**src/rtl/motor_pwm_capture.sv**
```systemverilog
// PWM/direction loopback monitor. Reports the high time, the period and the direction code of
// every complete PWM period, and flags a line that stays at one level for too long.
module motor_pwm_capture #(
  parameter int CNT_W   = 21,
  parameter int TIMEOUT = 2000000
) (
  input  logic             clk,
  input  logic             rst_n,
  input  logic             pwm_in,
  input  logic [1:0]       dir_in,
  output logic [CNT_W-1:0] high_cnt,
  output logic [CNT_W-1:0] period_cnt,
  output logic [1:0]       dir_out,
  output logic             sample_valid,
  output logic             timeout,
  output logic             stuck_level
);

  typedef enum logic [2:0] {IDLE, ARMED, HIGH, LOW, STUCK} state_t;

  localparam logic [CNT_W-1:0] ONE   = CNT_W'(1);
  localparam logic [CNT_W-1:0] LIMIT = CNT_W'(TIMEOUT);

  state_t           state, state_next;
  logic             pwm_s1, pwm_s2, pwm_s3;
  logic [1:0]       dir_s1, dir_s2;
  logic [CNT_W-1:0] hcnt, pcnt;
  logic [1:0]       dlat;
  logic             rise, fall, expired;

  // Control strobes decoded from the state and the detected edges.
  logic start_period, restart_pcnt, inc_p, inc_h, publish, enter_stuck, leave_stuck;

  // pwm history resets high so that a line already high at reset release is not a rise.
  always_ff @(posedge clk or negedge rst_n) begin
    if (!rst_n) begin
      pwm_s1 <= 1'b1;
      pwm_s2 <= 1'b1;
      pwm_s3 <= 1'b1;
      dir_s1 <= 2'b00;
      dir_s2 <= 2'b00;
    end else begin
      // NOTE: non-blocking assignments let every flop sample the pre-edge value, forming a real shift chain.
      pwm_s1 <= pwm_in;
      pwm_s2 <= pwm_s1;
      pwm_s3 <= pwm_s2;
      dir_s1 <= dir_in;
      dir_s2 <= dir_s1;
    end
  end

  assign rise = pwm_s2 & ~pwm_s3;
  assign fall = ~pwm_s2 & pwm_s3;
  // >= also catches pcnt stepping one past the limit on a HIGH to LOW transition.
  assign expired = (pcnt >= LIMIT);

  always_ff @(posedge clk or negedge rst_n) begin
    if (!rst_n) state <= IDLE;
    else        state <= state_next;
  end

  always_comb begin
    state_next = state;
    case (state)
      IDLE:    if (fall) state_next = ARMED;
               else if (expired) state_next = STUCK;
      ARMED:   if (rise) state_next = HIGH;
               else if (expired) state_next = STUCK;
      HIGH:    if (fall) state_next = LOW;
               else if (expired) state_next = STUCK;
      LOW:     if (rise) state_next = HIGH;
               else if (expired) state_next = STUCK;
      STUCK:   if (rise) state_next = HIGH;
               else if (fall) state_next = ARMED;
      default: state_next = IDLE;
    endcase
  end

  always_comb begin
    // NOTE: every strobe gets a default first, so no path through the case infers a latch.
    start_period = 1'b0;
    restart_pcnt = 1'b0;
    inc_p        = 1'b0;
    inc_h        = 1'b0;
    publish      = 1'b0;
    enter_stuck  = 1'b0;
    leave_stuck  = 1'b0;
    case (state)
      IDLE: begin
        if (fall)         restart_pcnt = 1'b1;
        else if (expired) enter_stuck  = 1'b1;
        else              inc_p        = 1'b1;
      end
      ARMED: begin
        if (rise)         start_period = 1'b1;
        else if (expired) enter_stuck  = 1'b1;
        else              inc_p        = 1'b1;
      end
      HIGH: begin
        // The falling-edge cycle is already low time: pcnt counts it, hcnt does not.
        if (fall)         inc_p       = 1'b1;
        else if (expired) enter_stuck = 1'b1;
        else begin
          inc_p = 1'b1;
          inc_h = 1'b1;
        end
      end
      LOW: begin
        if (rise) begin
          publish      = 1'b1;
          start_period = 1'b1;
        end else if (expired) enter_stuck = 1'b1;
        else                  inc_p       = 1'b1;
      end
      STUCK: begin
        if (rise) begin
          start_period = 1'b1;
          leave_stuck  = 1'b1;
        end else if (fall) begin
          restart_pcnt = 1'b1;
          leave_stuck  = 1'b1;
        end
      end
      default: ;
    endcase
  end

  always_ff @(posedge clk or negedge rst_n) begin
    if (!rst_n) begin
      hcnt         <= '0;
      pcnt         <= '0;
      dlat         <= 2'b00;
      high_cnt     <= '0;
      period_cnt   <= '0;
      dir_out      <= 2'b00;
      sample_valid <= 1'b0;
      timeout      <= 1'b0;
      stuck_level  <= 1'b0;
    end else begin
      sample_valid <= publish;
      if (publish) begin
        high_cnt   <= hcnt;
        period_cnt <= pcnt;
        dir_out    <= dlat;
      end
      if (start_period) begin
        hcnt <= ONE;
        pcnt <= ONE;
        dlat <= dir_s2;
      end else begin
        if (restart_pcnt)   pcnt <= ONE;
        else if (inc_p)     pcnt <= pcnt + ONE;
        if (inc_h)          hcnt <= hcnt + ONE;
      end
      if (enter_stuck) begin
        timeout     <= 1'b1;
        stuck_level <= pwm_s2;
      end else if (leave_stuck) begin
        timeout     <= 1'b0;
      end
    end
  end

endmodule

```
**config.mk**
```make
export PLATFORM = ihp-sg13g2
export DESIGN_NAME = motor_pwm_capture
export DESIGN_NICKNAME = d
export VERILOG_FILES = /design/src/rtl/motor_pwm_capture.sv
export SDC_FILE = /design/constraint.sdc
export NUM_CORES = 1
export LEC_CHECK = 0
export BUFFER_PORTS_ARGS = -buffer_cell sg13g2_buf_2
export CAP_MARGIN = 25
export CORE_UTILIZATION = 52
export CTS_CLUSTER_SIZE = 5
export DETAILED_ROUTE_END_ITERATION = 10
export PLACE_DENSITY = 0.79
export RECOVER_POWER = 100
export REMOVE_ABC_BUFFERS = 1
export SYNTH_ARGS = -nofsm -noshare
export SYNTH_HDL_FRONTEND = slang
export SYNTH_SLANG_ARGS = --single-unit
```
**constraint.sdc**
```tcl
create_clock -name clk -period 1.4 [get_ports clk]
set_input_delay 0.14 -clock clk [delete_from_list [all_inputs] [get_ports clk]]
set_output_delay 0.14 -clock clk [all_outputs]
set_load 0.05 [all_outputs]
```
**ihp-sg13g2_excerpts/config.mk**
```make
# Excerpt of ihp-sg13g2/config.mk
# A value set with ?= is a default, which the design's own settings replace.
export DONT_USE_CELLS += \
sg13g2_lgcp_1 \
sg13g2_sighold \
sg13g2_slgcp_1 \
sg13g2_dfrbp_2
export CORE_MARGIN ?= 17.5
export PLACE_DENSITY ?= 0.65
export MIN_ROUTING_LAYER    ?= Metal2
export MAX_ROUTING_LAYER    ?= Metal5
```
**ihp-sg13g2_excerpts/tech.lef**
```lef
# Excerpt of ihp-sg13g2/lef/sg13g2_tech.lef
LAYER Metal1
  TYPE ROUTING ;
  DIRECTION HORIZONTAL ;
  PITCH 0.42 ;
  WIDTH 0.16 ;
END Metal1
LAYER Metal2
  TYPE ROUTING ;
  DIRECTION VERTICAL ;
  PITCH 0.48 ;
  WIDTH 0.20 ;
END Metal2
LAYER Metal3
  TYPE ROUTING ;
  DIRECTION HORIZONTAL ;
  PITCH 0.42 ;
  WIDTH 0.20 ;
END Metal3
LAYER Metal4
  TYPE ROUTING ;
  DIRECTION VERTICAL ;
  PITCH 0.48 ;
  WIDTH 0.20 ;
END Metal4
LAYER Metal5
  TYPE ROUTING ;
  DIRECTION HORIZONTAL ;
  PITCH 0.42 ;
  WIDTH 0.20 ;
END Metal5
# Excerpt of ihp-sg13g2/lef/sg13g2_stdcell.lef
SITE CoreSite
  CLASS CORE ;
  SIZE 0.48 BY 3.78 ;
END CoreSite
```
**ihp-sg13g2_excerpts/setRC.tcl**
```tcl
# Excerpt of ihp-sg13g2/setRC.tcl
# kohm/um and pF/um, for estimates until the routed wires are extracted.
set_layer_rc -layer Metal2 -resistance 2.53519E-03 -capacitance 1.69121E-04
set_layer_rc -layer Metal3 -resistance 1.54329E-03 -capacitance 1.82832E-04
set_layer_rc -layer Metal4 -resistance 6.31424E-04 -capacitance 1.66454E-04
set_layer_rc -layer Metal5 -resistance 6.84051E-04 -capacitance 8.57431E-05
set_wire_rc -signal -resistance 2.07259E-03 -capacitance 1.73072E-04
set_wire_rc -clock -resistance 2.48603E-03 -capacitance 1.44812E-04
```
**ihp-sg13g2_excerpts/cells.lib**
```liberty
/* An excerpt, not the whole library; the values are those that the flow read. It holds, for a
   selection of cell families, the type with the most instances after synthesis of run 1. It also
   covers part of the worst setup path after synthesis of run 1. Some of that path's arcs have their
   delay table, in full. Other cells, attributes and tables are omitted. */
/* ihp-sg13g2/lib/sg13g2_stdcell_typ_1p20V_25C.lib */
library (sg13g2_stdcell_typ_1p20V_25C) {
  delay_model : table_lookup;
  capacitive_load_unit (1,pf);
  leakage_power_unit : "1pW";
  time_unit : "1ns";
  voltage_unit : "1V";
  nom_temperature : 25;
  nom_voltage : 1.2;
  operating_conditions (sg13g2_stdcell_typ_1p20V_25C) {
    process : 1;
    temperature : 25;
    voltage : 1.2;
  }
  lu_table_template (TIMING_DELAY_7x7ds1) {
    variable_1 : input_net_transition;
    variable_2 : total_output_net_capacitance;
  }
  cell (sg13g2_a21oi_1) {
    area : 9.072;
    pin (Y) {
      direction : "output";
      function : "!((A1*A2)+B1)";
      max_capacitance : 0.3;
      timing () {
        related_pin : "A2";
        timing_sense : negative_unate;
        timing_type : combinational;
        cell_rise (TIMING_DELAY_7x7ds1) {
          index_1 ("0.0186, 0.0966, 0.174, 0.3294, 0.6408, 1.263, 2.5074");
          index_2 ("0.001, 0.0234, 0.039, 0.0648, 0.108, 0.18, 0.3");
          values ( \
            "0.0549455, 0.186451, 0.276798, 0.42621, 0.675843, 1.09195, 1.7847", \
            "0.0831245, 0.219637, 0.310125, 0.459486, 0.709508, 1.12567, 1.81979", \
            "0.100136, 0.247476, 0.338835, 0.488364, 0.738427, 1.15533, 1.84734", \
            "0.12236, 0.296557, 0.393826, 0.546295, 0.796906, 1.21322, 1.90683", \
            "0.149599, 0.375366, 0.487611, 0.654506, 0.914106, 1.33362, 2.02739", \
            "0.180584, 0.486707, 0.627909, 0.826543, 1.11728, 1.56075, 2.26428", \
            "0.221985, 0.635455, 0.826465, 1.08257, 1.43728, 1.94731, 2.70578" \
          );
        }
      }
    }
    pin (A1) {
      direction : "input";
      capacitance : 0.00301392;
    }
    pin (A2) {
      direction : "input";
      capacitance : 0.00304949;
    }
    pin (B1) {
      direction : "input";
      capacitance : 0.00287829;
    }
  }
  cell (sg13g2_and3_2) {
    area : 12.7008;
    pin (X) {
      direction : "output";
      function : "(A*B*C)";
      max_capacitance : 0.6;
      timing () {
        related_pin : "B";
        timing_sense : positive_unate;
        timing_type : combinational;
        cell_rise (TIMING_DELAY_7x7ds1) {
          index_1 ("0.0186, 0.0966, 0.174, 0.3294, 0.6408, 1.263, 2.5074");
          index_2 ("0.001, 0.0468, 0.078, 0.1296, 0.216, 0.36, 0.6");
          values ( \
            "0.121094, 0.210044, 0.255274, 0.32805, 0.448608, 0.648675, 0.982184", \
            "0.153584, 0.242931, 0.288392, 0.361214, 0.481827, 0.681967, 1.01656", \
            "0.179479, 0.270298, 0.315952, 0.388795, 0.509439, 0.709676, 1.04321", \
            "0.220003, 0.314374, 0.360346, 0.433504, 0.554166, 0.754666, 1.08818", \
            "0.280307, 0.381701, 0.428512, 0.500585, 0.62096, 0.820976, 1.15489", \
            "0.364509, 0.480918, 0.528895, 0.600924, 0.720674, 0.920686, 1.25366", \
            "0.480071, 0.618376, 0.672422, 0.747682, 0.869313, 1.06818, 1.39952" \
          );
        }
      }
    }
    pin (A) {
      direction : "input";
      capacitance : 0.00255446;
    }
    pin (B) {
      direction : "input";
      capacitance : 0.00252396;
    }
    pin (C) {
      direction : "input";
      capacitance : 0.00252784;
    }
  }
  cell (sg13g2_dfrbpq_1) {
    area : 48.9888;
    cell_leakage_power : 510.516;
    pin (Q) {
      direction : "output";
      function : "IQ";
      max_capacitance : 0.3;
    }
    pin (CLK) {
      direction : "input";
      capacitance : 0.00276968;
    }
    pin (D) {
      direction : "input";
      capacitance : 0.00141962;
    }
    pin (RESET_B) {
      direction : "input";
      capacitance : 0.00508666;
    }
    ff (IQ,IQN) {
      clear : "RESET_B'";
      clocked_on : "CLK";
      next_state : "D";
    }
  }
  cell (sg13g2_mux2_1) {
    area : 18.144;
    cell_leakage_power : 246.339;
    pin (X) {
      direction : "output";
      function : "(!S*A0)+(S*A1)";
      max_capacitance : 0.3;
    }
    pin (A0) {
      direction : "input";
      capacitance : 0.00278055;
    }
    pin (A1) {
      direction : "input";
      capacitance : 0.00288461;
    }
    pin (S) {
      direction : "input";
      capacitance : 0.00505031;
    }
  }
  cell (sg13g2_nand3_1) {
    area : 9.072;
    pin (Y) {
      direction : "output";
      function : "!(A*B*C)";
      max_capacitance : 0.3;
      timing () {
        related_pin : "C";
        timing_sense : negative_unate;
        timing_type : combinational;
        cell_fall (TIMING_DELAY_7x7ds1) {
          index_1 ("0.0186, 0.0966, 0.174, 0.3294, 0.6408, 1.263, 2.5074");
          index_2 ("0.001, 0.0234, 0.039, 0.0648, 0.108, 0.18, 0.3");
          values ( \
            "0.0571511, 0.192513, 0.285443, 0.439264, 0.696317, 1.12471, 1.839", \
            "0.0828929, 0.223763, 0.317191, 0.471129, 0.728545, 1.15743, 1.87152", \
            "0.099889, 0.250183, 0.344842, 0.499122, 0.756678, 1.18554, 1.8998", \
            "0.123249, 0.295429, 0.395541, 0.55316, 0.811579, 1.24064, 1.95658", \
            "0.153729, 0.37037, 0.482429, 0.65214, 0.919915, 1.35218, 2.06685", \
            "0.191117, 0.4857, 0.621321, 0.817591, 1.11162, 1.56554, 2.29138", \
            "0.248953, 0.650458, 0.832689, 1.07665, 1.42319, 1.93123, 2.70611" \
          );
        }
      }
    }
    pin (A) {
      direction : "input";
      capacitance : 0.00287977;
    }
    pin (B) {
      direction : "input";
      capacitance : 0.00300949;
    }
    pin (C) {
      direction : "input";
      capacitance : 0.00297917;
    }
  }
  cell (sg13g2_o21ai_1) {
    area : 9.072;
    cell_leakage_power : 126.64;
    pin (Y) {
      direction : "output";
      function : "!((A1+A2)*B1)";
      max_capacitance : 0.3;
    }
    pin (A1) {
      direction : "input";
      capacitance : 0.00337155;
    }
    pin (A2) {
      direction : "input";
      capacitance : 0.0033406;
    }
    pin (B1) {
      direction : "input";
      capacitance : 0.00320963;
    }
  }
}
```
Use of the excerpt's cells after synthesis of run 1 --
Instances and area:
- dfrbpq_1 | number 101, area of all instances 4947.9 um2
- mux2_1 | number 47, area of all instances 852.8 um2
- o21ai_1 | number 44, area of all instances 399.2 um2
- a21oi_1 | number 19, area of all instances 172.4 um2
- nand3_1 | number 15, area of all instances 136.1 um2
- and3_2 | number 1, area of all instances 12.7 um2
- other types (29) | number 174, area of all instances 1816.0 um2
- total | number 401, area of all instances 8336.9 um2

Slew, load and delay along the worst setup path after synthesis of run 1 --
No wires, ideal clock.
Start of the path: kind reg-to-reg, clock arrival at the launching flip-flop 0.0000 ns
Arc by arc:
- dfrbpq_1 | timing arc CLK to Q, edge in and out rise to rise, input transition 0.0000 ns, fanout 5, load 0.0152 pF, arc delay 0.1886 ns, output arrival 0.1886 ns
- and3_2 | timing arc B to X, edge in and out rise to rise, input transition 0.0716 ns, fanout 4, load 0.0119 pF, arc delay 0.1644 ns, output arrival 0.3530 ns
- and3_1 | timing arc B to X, edge in and out rise to rise, input transition 0.0515 ns, fanout 1, load 0.0087 pF, arc delay 0.1381 ns, output arrival 0.4911 ns
- buf_8 | timing arc A to X, edge in and out rise to rise, input transition 0.0543 ns, fanout 7, load 0.0207 pF, arc delay 0.0809 ns, output arrival 0.5720 ns
- and4_1 | timing arc D to X, edge in and out rise to rise, input transition 0.0255 ns, fanout 2, load 0.0062 pF, arc delay 0.1615 ns, output arrival 0.7335 ns
- nand3_1 | timing arc C to Y, edge in and out rise to fall, input transition 0.0515 ns, fanout 2, load 0.0060 pF, arc delay 0.0990 ns, output arrival 0.8325 ns
- buf_4 | timing arc A to X, edge in and out fall to fall, input transition 0.0887 ns, fanout 10, load 0.0305 pF, arc delay 0.1168 ns, output arrival 0.9492 ns
- or3_1 | timing arc B to X, edge in and out fall to fall, input transition 0.0398 ns, fanout 1, load 0.0030 pF, arc delay 0.1425 ns, output arrival 1.0917 ns
- a21oi_1 | timing arc A2 to Y, edge in and out fall to rise, input transition 0.0345 ns, fanout 1, load 0.0014 pF, arc delay 0.0631 ns, output arrival 1.1548 ns
End of the path: arrival time 1.1548 ns, required time 1.2731 ns, slack 0.1183 ns

==> results of run 1 <==
[cell type report]
cell class              instances  area [sq um]
flip-flops and latches        101          4950
fillers                       785          6070
clock inverters                11          59.9
inverters                       8          45.4
multi-input cells             271          3130
clock buffers                  17           392
repair buffers                136          1100
[power groups by stage]
stage | Clock [mW] | Sequential, mW | Combinational, mW
floorplan | 0 | 4.75 | 0.368
global placement | 0 | 4.48 | 0.924
detailed placement | 0 | 4.49 | 0.950
CTS | 1.62 | 4.45 | 0.960
global route | 1.73 | 4.47 | 1.01
finish | 1.59 | 4.44 | 0.935
[metal layers]
layer   GRT usage, %  vias to the layer above  part of all wire, %
Metal5             0                        -                    0
Metal4             0                        0                  2.3
Metal3          10.4                       68                   41
Metal1             -                     1799                    -
Metal2          19.4                     1568                   57
[sequential cells by signal (all words and copies together), names as in the netlist]
signal        cells
hcnt             21
high_cnt         21
pcnt             21
period_cnt       21
state             3
dir_out           2
dir_s1            2
dir_s2            2
dlat              2
pwm_s1            1
pwm_s2            1
pwm_s3            1
sample_valid      1
stuck_level       1
timeout           1
[repair_timing]
action,in CTS,in global routing
hold buffers,3,0
gates resized for setup,0,6
setup buffers,0,12
hold endpoints to repair,3,0
endpoints found under the setup margin,0,27
[logic make-up after synthesis]
kind of cell | count (synthesis)
xor gates and xnor gates | 12
buffers and inverters | 29
DFF | 101
muxes | 47
AOI/OAI and AO/OA | 77
and+or+nand+nor | 135
[through the flow]
| stage | cell area (sq um) | hold WS (ns) | total power [mW] | setup TNS [ns] |
|---|---|---|---|---|
| finish | 9680 | 0.101 | 6.97 | 0 |
| global route | 9680 | 0.112 | 7.22 | -0.0441 |
| CTS | 9660 | 0.0324 | 7.02 | 0 |
| detailed placement | 9160 | 0.184 | 5.44 | 0 |
| global placement | 9160 | 0.184 | 5.40 | 0 |
| floorplan | 8110 | 0.172 | 5.11 | -40.04 |
[cell usage in the layout (no fill, tap or decap), types with 7 or more instances in the layout]
cell,n
sg13g2_mux2_1,47
sg13g2_o21ai_1,44
sg13g2_and2_1,8
sg13g2_a21oi_1,19
sg13g2_nand2b_1,7
sg13g2_nand4_1,16
sg13g2_nor2_1,20
sg13g2_dfrbpq_1,100
sg13g2_inv_1,18
sg13g2_nand2_1,18
sg13g2_buf_1,120
sg13g2_nand3_1,15
sg13g2_xor2_1,9
sg13g2_or3_1,17
sg13g2_buf_8,19
[final timing paths]
path | from | cells past startpoint | end
worst max-delay path | pcnt[3] | 8 | pcnt[16]
worst min-delay path | rst_n | 1 | pcnt[5]
worst max register to register | pcnt[3] | 8 | pcnt[16]
worst min register to register | pwm_s1 | 0 | pwm_s2
max in group asynchronous | rst_n | 3 | high_cnt[9]
min in group clk | pwm_s1 | 0 | pwm_s2
==> out/qor_table.md, run 1 <==
| Item | Reported | Unit |
|:---|:---|:---|
| Achievable frequency | 0.764 | GHz |
| Final wirelength | 13.5 | mm |
| Most repeated cell in the gate-level netlist after synthesis | sg13g2_dfrbpq_1 | - |
| Largest delay share family, worst path | simple AND/OR/NAND/NOR gates | - |
| Clock Power Share | 22.8 | % |
| CTS H-tree depth | 4 | - |
| Dominant combinational cell family by area after synthesis | simple AND/OR/NAND/NOR gates | - |
| Minimum period implied by the final worst setup slack | 1.31 | ns |
| Endpoint arrival time on the critical path | 1.52 | ns |
| Via-per-instance ratio | 6.31 | - |
| Sequential-to-total area share from yosys stat | 59.3 | % |
| Proportion of synthesized area in mux cells | 10.2 | % |
| Sequence of cells on the critical path | nand4_1 -> buf_2 -> nor4_2 -> and2_1 -> a22oi_1 -> buf_1 -> or3_1 -> a21oi_1 | - |
| First-pass GRT wire length | 22.1 | mm |
| Count of unique library cells instantiated by Yosys | 35 | - |
| Proportion of total power due to net switching | 20.3 | % |
| Maximum clock skew at final layout | 0.00311 | ns |
| Transition time of the tightest slew-check pin | 0.232 | ns |
| Maximum vdd drop | 20.0 | mV |
| Crit start category | flop | - |
| Fraction of final layout cells sized beyond drive strength 1 | 7.54 | % |
| Total of max-cap violations | 0 | - |
| Final HPWL from detailed placement | 10.1 | mm |
| Failing checks | max-fanout violations | - |
| Routability cong. | 0.473 | - |
| Row cnt | 33 | - |
| All-layer global routing usage | 7.20 | % |
| Power density normalized to cell area | 720 | nW/um^2 |
| Kind of critical path | flop to flop | - |
| Endpoint class of the critical path | flop | - |
| Post-route ant nets | 0 | - |
| Most area-hungry cell type in the Yosys netlist | sg13g2_dfrbpq_1 | - |
| Period utilization | 93.5 | % |
| Top cells by instance count after synthesis | sg13g2_dfrbpq_1, sg13g2_mux2_1, sg13g2_o21ai_1, sg13g2_nor2_1, sg13g2_a21oi_1 | - |
| Antenna diode count | 0 | - |
| DR WL/cell | 24.8 | um |
| Fin. max-slew vios | 0 | - |
| Final count of negative-setup-slack endpoints | 0 | - |
| Pin count of the biggest net entering global routing | 17 | - |
| Avg Cell Area, Syn | 20.8 | sq um |
| Metal3 Routed Length | 5.51 | mm |
| Slew HR | 90.8 | % |
| Delay of the slowest cell on the worst path | 0.22 | ns |
| Worst-path maximum fanout | 7 | - |
| Clock root buffer | sg13g2_buf_4 | - |
| Number of global-route vias before repair | 3477 | - |
| Worst path setup slack after routing | 0.0912 | ns |
| Antenna violations before repair | 0 | - |
| TritonCTS clock tree | built | - |
| Setup slack, reg-to-reg | 0.09 | ns |
| Main synth FF type | sg13g2_dfrbpq_1 | - |
| Final hold viol count | 0 | - |
| Ranking of synthesized cells by area | sg13g2_dfrbpq_1, sg13g2_mux2_1, sg13g2_o21ai_1 | - |
| Gate Count Post-Synth | 401 | - |
| Count of yosys warnings during synthesis | 1 | - |
| Number of cells after detailed placement | 501 | - |
| Starting Density | 52.9 | % |
| Slowest CP cell | sg13g2_dfrbpq_1 | - |
| Metal2 routed wirelength after detailed routing | 7.67 | mm |
| Insertion delay of the later-clocked pin in the worst-skew pair | 0.34 | ns |
| Clock Sink Count | 101 | - |
| Y dimension of the die | 162 | um |
| First-pass DRT Iterations | 4 | - |
| Layout Nets | 540 | - |
| Xor/xnor cell area share of the yosys netlist | 2.09 | % |
| # Taps | 0 | - |
| Area delta synth->final | 16.1 | % |
| Combinational Power Share | 13.4 | % |
| Total number of vias | 3435 | - |
| Top-area cell type share of the netlist area | 59.3 | % |
| # IOs | 52 | - |
| Metal4 wire length | 315 | um |
| Number of remaining DRC errors | 0 | - |
| Inserted Clock Buffers | 17 | - |
| Required time reported for the critical path endpoint | 1.61 | ns |
| Post-synthesis compound-gate area fraction | 8.90 | % |
| CTS Buffer Depth | 2 | - |
| Total internal power | 5.56 | mW |
| GRT overflow | 0 | - |
| Core area | 15700 | sq um |
| Worst slack, placed | 0.0272 | ns |
| Final cell utilization of the core | 61.5 | % |
| Number of max-fanout violations in the final report | 1 | - |
| Reported leakage power | 436 | nW |
| Buffers and inverters on the worst path | 2 | - |
| Die Outline Area | 26100 | sq um |
| FF+latch count, synth | 101 | - |
| Hold WC Path Type | input pin to asynchronous set/reset pin | - |
| Simple-Gate Fraction of Synth Area | 16.2 | % |
| Number of cells in the finished layout apart from fillers | 544 | - |
| Clock slew seen by the registers of the worst setup and hold paths | 0.04 | ns |
| Cell area after technology mapping | 8340 | sq um |
| NetSw | 1.41 | mW |
| Number of port buffers | 51 | - |
| Outcome | finished, violations left | - |
| Initial DRC Count | 183 | - |
| Horizontal die dimension | 162 | um |
| Part of the power in registers | 63.8 | % |
(Power assumes the default switching activity.)
==> run 2: changes to the inputs <==
--- a/config.mk
+++ b/config.mk
@@ -5,9 +5,11 @@
 export SDC_FILE = /design/constraint.sdc
 export NUM_CORES = 1
 export LEC_CHECK = 0
+export ABC_CLOCK_PERIOD_IN_PS = 1100
 export BUFFER_PORTS_ARGS = -buffer_cell sg13g2_buf_2
 export CAP_MARGIN = 25
 export CORE_UTILIZATION = 52
+export CTS_BUF_LIST = sg13g2_buf_16
 export CTS_CLUSTER_SIZE = 5
 export DETAILED_ROUTE_END_ITERATION = 10
 export PLACE_DENSITY = 0.79
==> constraint.sdc (replaced) <==
create_clock -name clk -period 1.1 [get_ports clk]
set_input_delay 0.11 -clock clk [delete_from_list [all_inputs] [get_ports clk]]
set_output_delay 0.11 -clock clk [all_outputs]
set_load 0.05 [all_outputs]
==> out/qor_table.md, run 2 (synthesis results as in run 1) <==
| Item | Reported | Unit | vs previous |
|:---|:---|:---|:---|
| Insertion delay of the later-clocked pin in the worst-skew pair | 0.22 | ns | was 0.34 ns |
| Pin count of the biggest net entering global routing | 17 | - | unchanged |
| Final cell utilization of the core | 70.7 | % | was 61.5% |
| Worst path setup slack after routing | -0.225 | ns | was 0.0912 ns |
| First-pass GRT wire length | 23.9 | mm | was 22.1 mm |
| Proportion of total power due to net switching | 19.8 | % | was 20.3% |
| Fraction of final layout cells sized beyond drive strength 1 | 17.2 | % | was 7.54% |
| Via-per-instance ratio | 6.21 | - | was 6.31 |
| Total internal power | 8.38 | mW | was 5.56 mW |
| Failing checks | max-fanout violations, negative setup slack | - | was max-fanout violations |
| Number of max-fanout violations in the final report | 1 | - | unchanged |
| # IOs | 52 | - | unchanged |
| Horizontal die dimension | 162 | um | unchanged |
| Crit start category | flop | - | unchanged |
| Worst Reg-to-Reg Cells | 7 | - | was 8 |
| CP Capture Point | hcnt[4] | - | was pcnt[16] |
| Slew HR | 90.1 | % | was 90.8% |
| Critical R2R Capture | hcnt[4] | - | was pcnt[16] |
| # Taps | 0 | - | unchanged |
| Final hold viol count | 0 | - | unchanged |
| Hold WC Path Type | flop to flop | - | was input pin to asynchronous set/reset pin |
| Die Outline Area | 26100 | sq um | unchanged |
| All-layer global routing usage | 7.87 | % | was 7.20% |
| Core area | 15700 | sq um | unchanged |
| First-pass DRT Iterations | 4 | - | unchanged |
| Achievable frequency | 0.755 | GHz | was 0.764 GHz |
| Period utilization | 120 | % | was 93.5% |
| DR WL/cell | 26.0 | um | was 24.8 um |
| Number of remaining DRC errors | 0 | - | unchanged |
| Metal2 routed wirelength after detailed routing | 9.26 | mm | was 7.67 mm |
| Part of the power in registers | 54.0 | % | was 63.8% |
| Setup slack, reg-to-reg | -0.23 | ns | was 0.09 ns |
| CP Launch Point | pcnt[8] | - | was pcnt[3] |
| Clock Power Share | 32.0 | % | was 22.8% |
| Final wirelength | 15.9 | mm | was 13.5 mm |
| Launching point of the worst reg2reg path | pcnt[8] | - | was pcnt[3] |
| Clock Sink Count | 101 | - | unchanged |
| Row cnt | 33 | - | unchanged |
| Routability cong. | 0.471 | - | was 0.473 |
| Power density normalized to cell area | 939 | nW/um^2 | was 720 nW/um^2 |
| RSZ-0062 raised after global routing | true | - |  |
| NetSw | 2.06 | mW | was 1.41 mW |
| Clock root buffer | sg13g2_buf_16 | - | was sg13g2_buf_4 |
| Reported leakage power | 389 | nW | was 436 nW |
| Inserted Clock Buffers | 17 | - | unchanged |
| Y dimension of the die | 162 | um | unchanged |
| Final count of negative-setup-slack endpoints | 84 | - | was 0 |
| Most frequent cells in the layout | sg13g2_buf_1, sg13g2_dfrbpq_1, sg13g2_mux2_1 | - | unchanged |
| Maximum clock skew at final layout | 0.0114 | ns | was 0.00311 ns |
| Kind of critical path | flop to flop | - | unchanged |
| Clock slew seen by the registers of the worst setup and hold paths | 0.03 | ns | was 0.04 ns |
| Most common cell after layout, fill and taps aside | sg13g2_buf_1 | - | unchanged |
| Hold-critical path depth | 0 | - |  |
| CTS H-tree depth | 4 | - | unchanged |
| Starting Density | 52.9 | % | unchanged |
| Antenna violations before repair | 0 | - | unchanged |
| CTS Buffer Depth | 2 | - | unchanged |
| Total of max-cap violations | 0 | - | unchanged |
| Initial DRC Count | 260 | - | was 183 |
| Post-route ant nets | 0 | - | unchanged |
| Area delta synth->final | 33.4 | % | was 16.1% |
| Outcome | finished, violations left | - | unchanged |
| Worst-path maximum fanout | 7 | - | unchanged |
| TritonCTS clock tree | built | - | unchanged |
| Metal3 Routed Length | 5.99 | mm | was 5.51 mm |
| Number of global-route vias before repair | 3667 | - | was 3477 |
| Worst hold-check slack | 0.192 | ns | was 0.101 ns |
| Fin. max-slew vios | 0 | - | unchanged |
| Combinational Power Share | 14.0 | % | was 13.4% |
| Delay of the slowest cell on the worst path | 0.21 | ns | was 0.22 ns |
| Number of port buffers | 51 | - | unchanged |
| Layout Nets | 606 | - | was 540 |
| Slowest CP cell | sg13g2_dfrbpq_1 | - | unchanged |
| Sequence of cells on the critical path | nor3_2 -> nand2b_2 -> a21o_1 -> buf_8 -> buf_16 -> nand4_1 -> o21ai_1 | - | was nand4_1 -> buf_2 -> nor4_2 -> and2_1 -> a22oi_1 -> buf_1 -> or3_1 -> a21oi_1 |
| Antenna diode count | 0 | - | unchanged |
| Final HPWL from detailed placement | 10.8 | mm | was 10.1 mm |
| Metal4 wire length | 633 | um | was 315 um |
| Required time reported for the critical path endpoint | 1.17 | ns | was 1.61 ns |
| GRT overflow | 0 | - | unchanged |
| Transition time of the tightest slew-check pin | 0.249 | ns | was 0.232 ns |
| Maximum vdd drop | 41.6 | mV | was 20.0 mV |
| Minimum period implied by the final worst setup slack | 1.33 | ns | was 1.31 ns |
| Endpoint class of the critical path | flop | - | unchanged |
| Endpoint arrival time on the critical path | 1.39 | ns | was 1.52 ns |
| Total number of vias | 3791 | - | was 3435 |
run 2: cell count changes in the layout (fill, tap and decap cells not counted), sizes merged:
cell / previous run / this run
buf: 150 / 216
run 2: how the worst min path moves through the flow:
stage,to,slack (ns),startpoint
after floorplan,dir_s1[0],0.14,dir_in[0]
after global routing,dir_s2[0],0.20,dir_s1[0]
after global placement,dir_s2[0],0.18,dir_s1[0]
after detailed placement,dir_s2[0],0.19,dir_s1[0]
final,dir_s2[0],0.19,dir_s1[0]
after CTS,hcnt[5],0.16,rst_n
run 2: power groups by stage:
stage / combinational [mW] / clock [mW] / sequential (mW)
after floorplan: 0.468 / 0 / 6.04
after global placement: 1.34 / 0 / 5.66
after detailed placement: 1.38 / 0 / 5.67
after CTS: 1.45 / 3.38 / 5.64
after global routing: 1.57 / 3.53 / 5.67
final: 1.46 / 3.34 / 5.64
run 2: cell type report:
cell class / count / area, sq um
Clock buffer: 17 / 771
Clock inverter: 11 / 59.9
Fill cell: 656 / 4620
Inverter: 8 / 45.4
Multi-Input combinational cell: 271 / 3240
Sequential cell: 101 / 4960
Timing Repair Buffer: 202 / 2050
run 2: what timing repair did:
item / in CTS / in global routing
endpoints found under the setup margin: 91 / 74
hold buffers: 3 / 0
pin swaps: 46 / 36
endpoints found under the hold margin: 3 / 0
setup buffers: 18 / 13
resized for setup: 42 / 37
run 2: worst max-delay path, delay by kind of cell, from the launching register on:
kind / cells / cell delay (ns)
simple gates: 3 / 0.42
compound gates: 2 / 0.35
buf+inv: 2 / 0.21
flops: 1 / 0.21
run 2: stage by stage:
stage | TNS (ns) | setup WS, ns | total power [mW] | instance area, sq um | cells
floorplan | -60.31 | -1.18 | 6.51 | 8110 | 380
global placement | -6.56 | -0.132 | 7.01 | 9730 | 552
detailed placement | -9.27 | -0.191 | 7.05 | 9730 | 552
CTS | -3.07 | -0.123 | 10.5 | 11000 | 599
global route | -13.79 | -0.282 | 10.8 | 11100 | 610
finish | -8.50 | -0.225 | 10.4 | 11100 | 610
run 2: routing by layer:
layer	global-route usage [%]	up-vias	part of all wire [%]
Metal2	22.0	1724	58
Metal5	0	-	0
Metal4	0.0521	0	4.0
Metal1	-	1944	-
Metal3	10.8	123	38
==> run 3: changes to the inputs <==
--- a/config.mk
+++ b/config.mk
@@ -12,7 +12,7 @@
 export CTS_BUF_LIST = sg13g2_buf_16
 export CTS_CLUSTER_SIZE = 5
 export DETAILED_ROUTE_END_ITERATION = 10
-export PLACE_DENSITY = 0.79
+export PLACE_DENSITY = 0.77
 export RECOVER_POWER = 100
 export REMOVE_ABC_BUFFERS = 1
 export SYNTH_ARGS = -nofsm -noshare
==> constraint.sdc (replaced) <==
create_clock -name clk -period 1.1 [get_ports clk]
set_input_delay 0.055 -clock clk [delete_from_list [all_inputs] [get_ports clk]]
set_output_delay 0.055 -clock clk [all_outputs]
set_load 0.05 [all_outputs]
==> out/qor_table.md, run 3 (synthesis results as in run 1) <==
| Item | Reported | Unit | vs previous |
|:---|:---|:---|:---|
| Horizontal die dimension | 162 | um | unchanged |
| Final count of negative-setup-slack endpoints | 84 | - | unchanged |
| Layout Nets | 616 | - | was 606 |
| Post-route ant nets | 0 | - | unchanged |
| CTS H-tree depth | 4 | - | unchanged |
| Starting Density | 52.9 | % | unchanged |
| Minimum period implied by the final worst setup slack | 1.36 | ns | was 1.33 ns |
| Routability cong. | 0.466 | - | was 0.471 |
| Crit start category | flop | - | unchanged |
| Required time reported for the critical path endpoint | 1.20 | ns | was 1.17 ns |
| Number of max-fanout violations in the final report | 1 | - | unchanged |
| Number of global-route vias before repair | 3700 | - | was 3667 |
| Clock slew seen by the registers of the worst setup and hold paths | 0.02 | ns | was 0.03 ns |
| Endpoint class of the critical path | flop | - | unchanged |
| Inserted Clock Buffers | 17 | - | unchanged |
| Insertion delay of the later-clocked pin in the worst-skew pair | 0.22 | ns | about the same |
| Most common cell after layout, fill and taps aside | sg13g2_buf_1 | - | unchanged |
| Power density normalized to cell area | 935 | nW/um^2 | was 939 nW/um^2 |
| Maximum vdd drop | 11.9 | mV | was 41.6 mV |
| Reported leakage power | 384 | nW | was 389 nW |
| Pin count of the biggest net entering global routing | 17 | - | unchanged |
| Hold WC Path Type | input pin to asynchronous set/reset pin | - | was flop to flop |
| Total design power | 10.4 | mW | about the same |
| Final hold viol count | 0 | - | unchanged |
| Sequence of cells on the critical path | and4_1 -> and2_1 -> and4_1 -> nand3_1 -> buf_4 -> buf_1 -> or3_1 -> a21oi_1 | - | was nor3_2 -> nand2b_2 -> a21o_1 -> buf_8 -> buf_16 -> nand4_1 -> o21ai_1 |
| Most prevalent standard cell on the critical path | sg13g2_and4_1 | - |  |
| Total of max-cap violations | 0 | - | unchanged |
| Antenna violations before repair | 0 | - | unchanged |
| Slowest CP cell | sg13g2_dfrbpq_1 | - | unchanged |
| Final wirelength | 15.7 | mm | was 15.9 mm |
| Number of cells after detailed placement | 554 | - | was 552 |
| CTS Buffer Depth | 2 | - | unchanged |
| # Taps | 0 | - | unchanged |
| Core area | 15700 | sq um | unchanged |
| Worst hold-check slack | 0.191 | ns | was 0.192 ns |
| Clock Sink Count | 101 | - | unchanged |
| Failing checks | max-fanout violations, negative setup slack | - | unchanged |
| Initial DRC Count | 263 | - | was 260 |
| DR WL/cell | 25.4 | um | was 26.0 um |
| Metal3 Routed Length | 6.01 | mm | was 5.99 mm |
| Worst path setup slack after routing | -0.264 | ns | was -0.225 ns |
| Worst-path maximum fanout | 6 | - | was 7 |
| Setup slack, reg-to-reg | -0.26 | ns | was -0.23 ns |
| Setup TNS after final layout | -7.88 | ns | was -8.50 ns |
| First-pass DRT Iterations | 4 | - | unchanged |
| Fin. max-slew vios | 0 | - | unchanged |
| Area delta synth->final | 33.9 | % | was 33.4% |
| TritonCTS clock tree | built | - | unchanged |
| Transition time of the tightest slew-check pin | 0.250 | ns | was 0.249 ns |
| Period utilization | 124 | % | was 120% |
| Die Outline Area | 26100 | sq um | unchanged |
| Clock root buffer | sg13g2_buf_16 | - | unchanged |
| Outcome | finished, violations left | - | unchanged |
| RSZ-0062 raised after global routing | true | - | unchanged |
| GRT overflow | 0 | - | unchanged |
| Maximum clock skew at final layout | 0.0128 | ns | was 0.0114 ns |
| Most frequent cells in the layout | sg13g2_buf_1, sg13g2_dfrbpq_1, sg13g2_mux2_1 | - | unchanged |
| Metal2 routed wirelength after detailed routing | 9.05 | mm | was 9.26 mm |
| First-pass GRT wire length | 23.8 | mm | was 23.9 mm |
| Metal4 wire length | 664 | um | was 633 um |
| Fraction of final layout cells sized beyond drive strength 1 | 16.0 | % | was 17.2% |
| All-layer global routing usage | 7.89 | % | was 7.87% |
| Antenna diode count | 0 | - | unchanged |
| Number of cells in the finished layout apart from fillers | 620 | - | was 610 |
| Total number of vias | 3882 | - | was 3791 |
| Cell area after placement | 9740 | sq um | was 9730 sq um |
| Slew HR | 90.0 | % | was 90.1% |
| Layout Cell Area excl Fill | 11200 | sq um | was 11100 sq um |
| Number of port buffers | 51 | - | unchanged |
| Achievable frequency | 0.733 | GHz | was 0.755 GHz |
| Y dimension of the die | 162 | um | unchanged |
| Largest delay share family, worst path | simple AND/OR/NAND/NOR gates | - | unchanged |
| Row cnt | 33 | - | unchanged |
| Via-per-instance ratio | 6.26 | - | was 6.21 |
| Final HPWL from detailed placement | 10.7 | mm | was 10.8 mm |
| # IOs | 52 | - | unchanged |
| Buffers and inverters on the worst path | 2 | - | unchanged |
| Endpoint arrival time on the critical path | 1.46 | ns | was 1.39 ns |
| Delay of the slowest cell on the worst path | 0.19 | ns | was 0.21 ns |
| Number of remaining DRC errors | 0 | - | unchanged |
| Kind of critical path | flop to flop | - | unchanged |
## run 3: area by class of cell
class                      instances  area (sq um)
inverter                           8          56.2
clock buffer                      17           771
clock inverter                    11          59.9
timing repair buffer             212          2100
multi-input combinational        271          3220
sequential                       101          4960
fill                             661          4580
## run 3: stage by stage
stage	setup WS [ns]	utilization [%]
final	-0.264	70.9
after global placement	-0.136	61.8
after CTS	-0.133	69.5
after floorplan	-1.18	-
after detailed placement	-0.188	61.8
after global routing	-0.309	70.9
## run 3: worst paths after layout
path,start,depth (start not counted),endpoint
worst max-delay path,hcnt[8],8,hcnt[20]
worst min-delay path,rst_n,1,pcnt[3]
worst max register to register,hcnt[8],8,hcnt[20]
worst min register to register,dir_s1[1],0,dir_s2[1]
max in group asynchronous,rst_n,3,pcnt[17]
min in group clk,dir_s1[1],0,dir_s2[1]
## run 3: what timing repair did
item	4_1_cts	5_1_grt
setup buffers	24	12
gates cloned	0	0
resized for setup	30	41
pin swaps	41	35
endpoints found under the setup margin	81	84
endpoints found under the hold margin	3	0
hold buffers	3	0
## run 3: routing by layer
layer	share of wire [%]	GRT usage (%)	up-vias
Metal5	0	0	-
Metal4	4.2	0.0695	0
Metal3	38	10.4	132
Metal2	58	22.5	1787
Metal1	-	-	1963
## run 3: where the power goes
| group | internal [mW] | switching [mW] | total, mW |
|---|---|---|---|
| logic | 0.640 | 0.842 | 1.48 |
| clock network | 2.26 | 1.06 | 3.32 |
| registers | 5.51 | 0.128 | 5.64 |
| total | 8.41 | 2.03 | 10.4 |
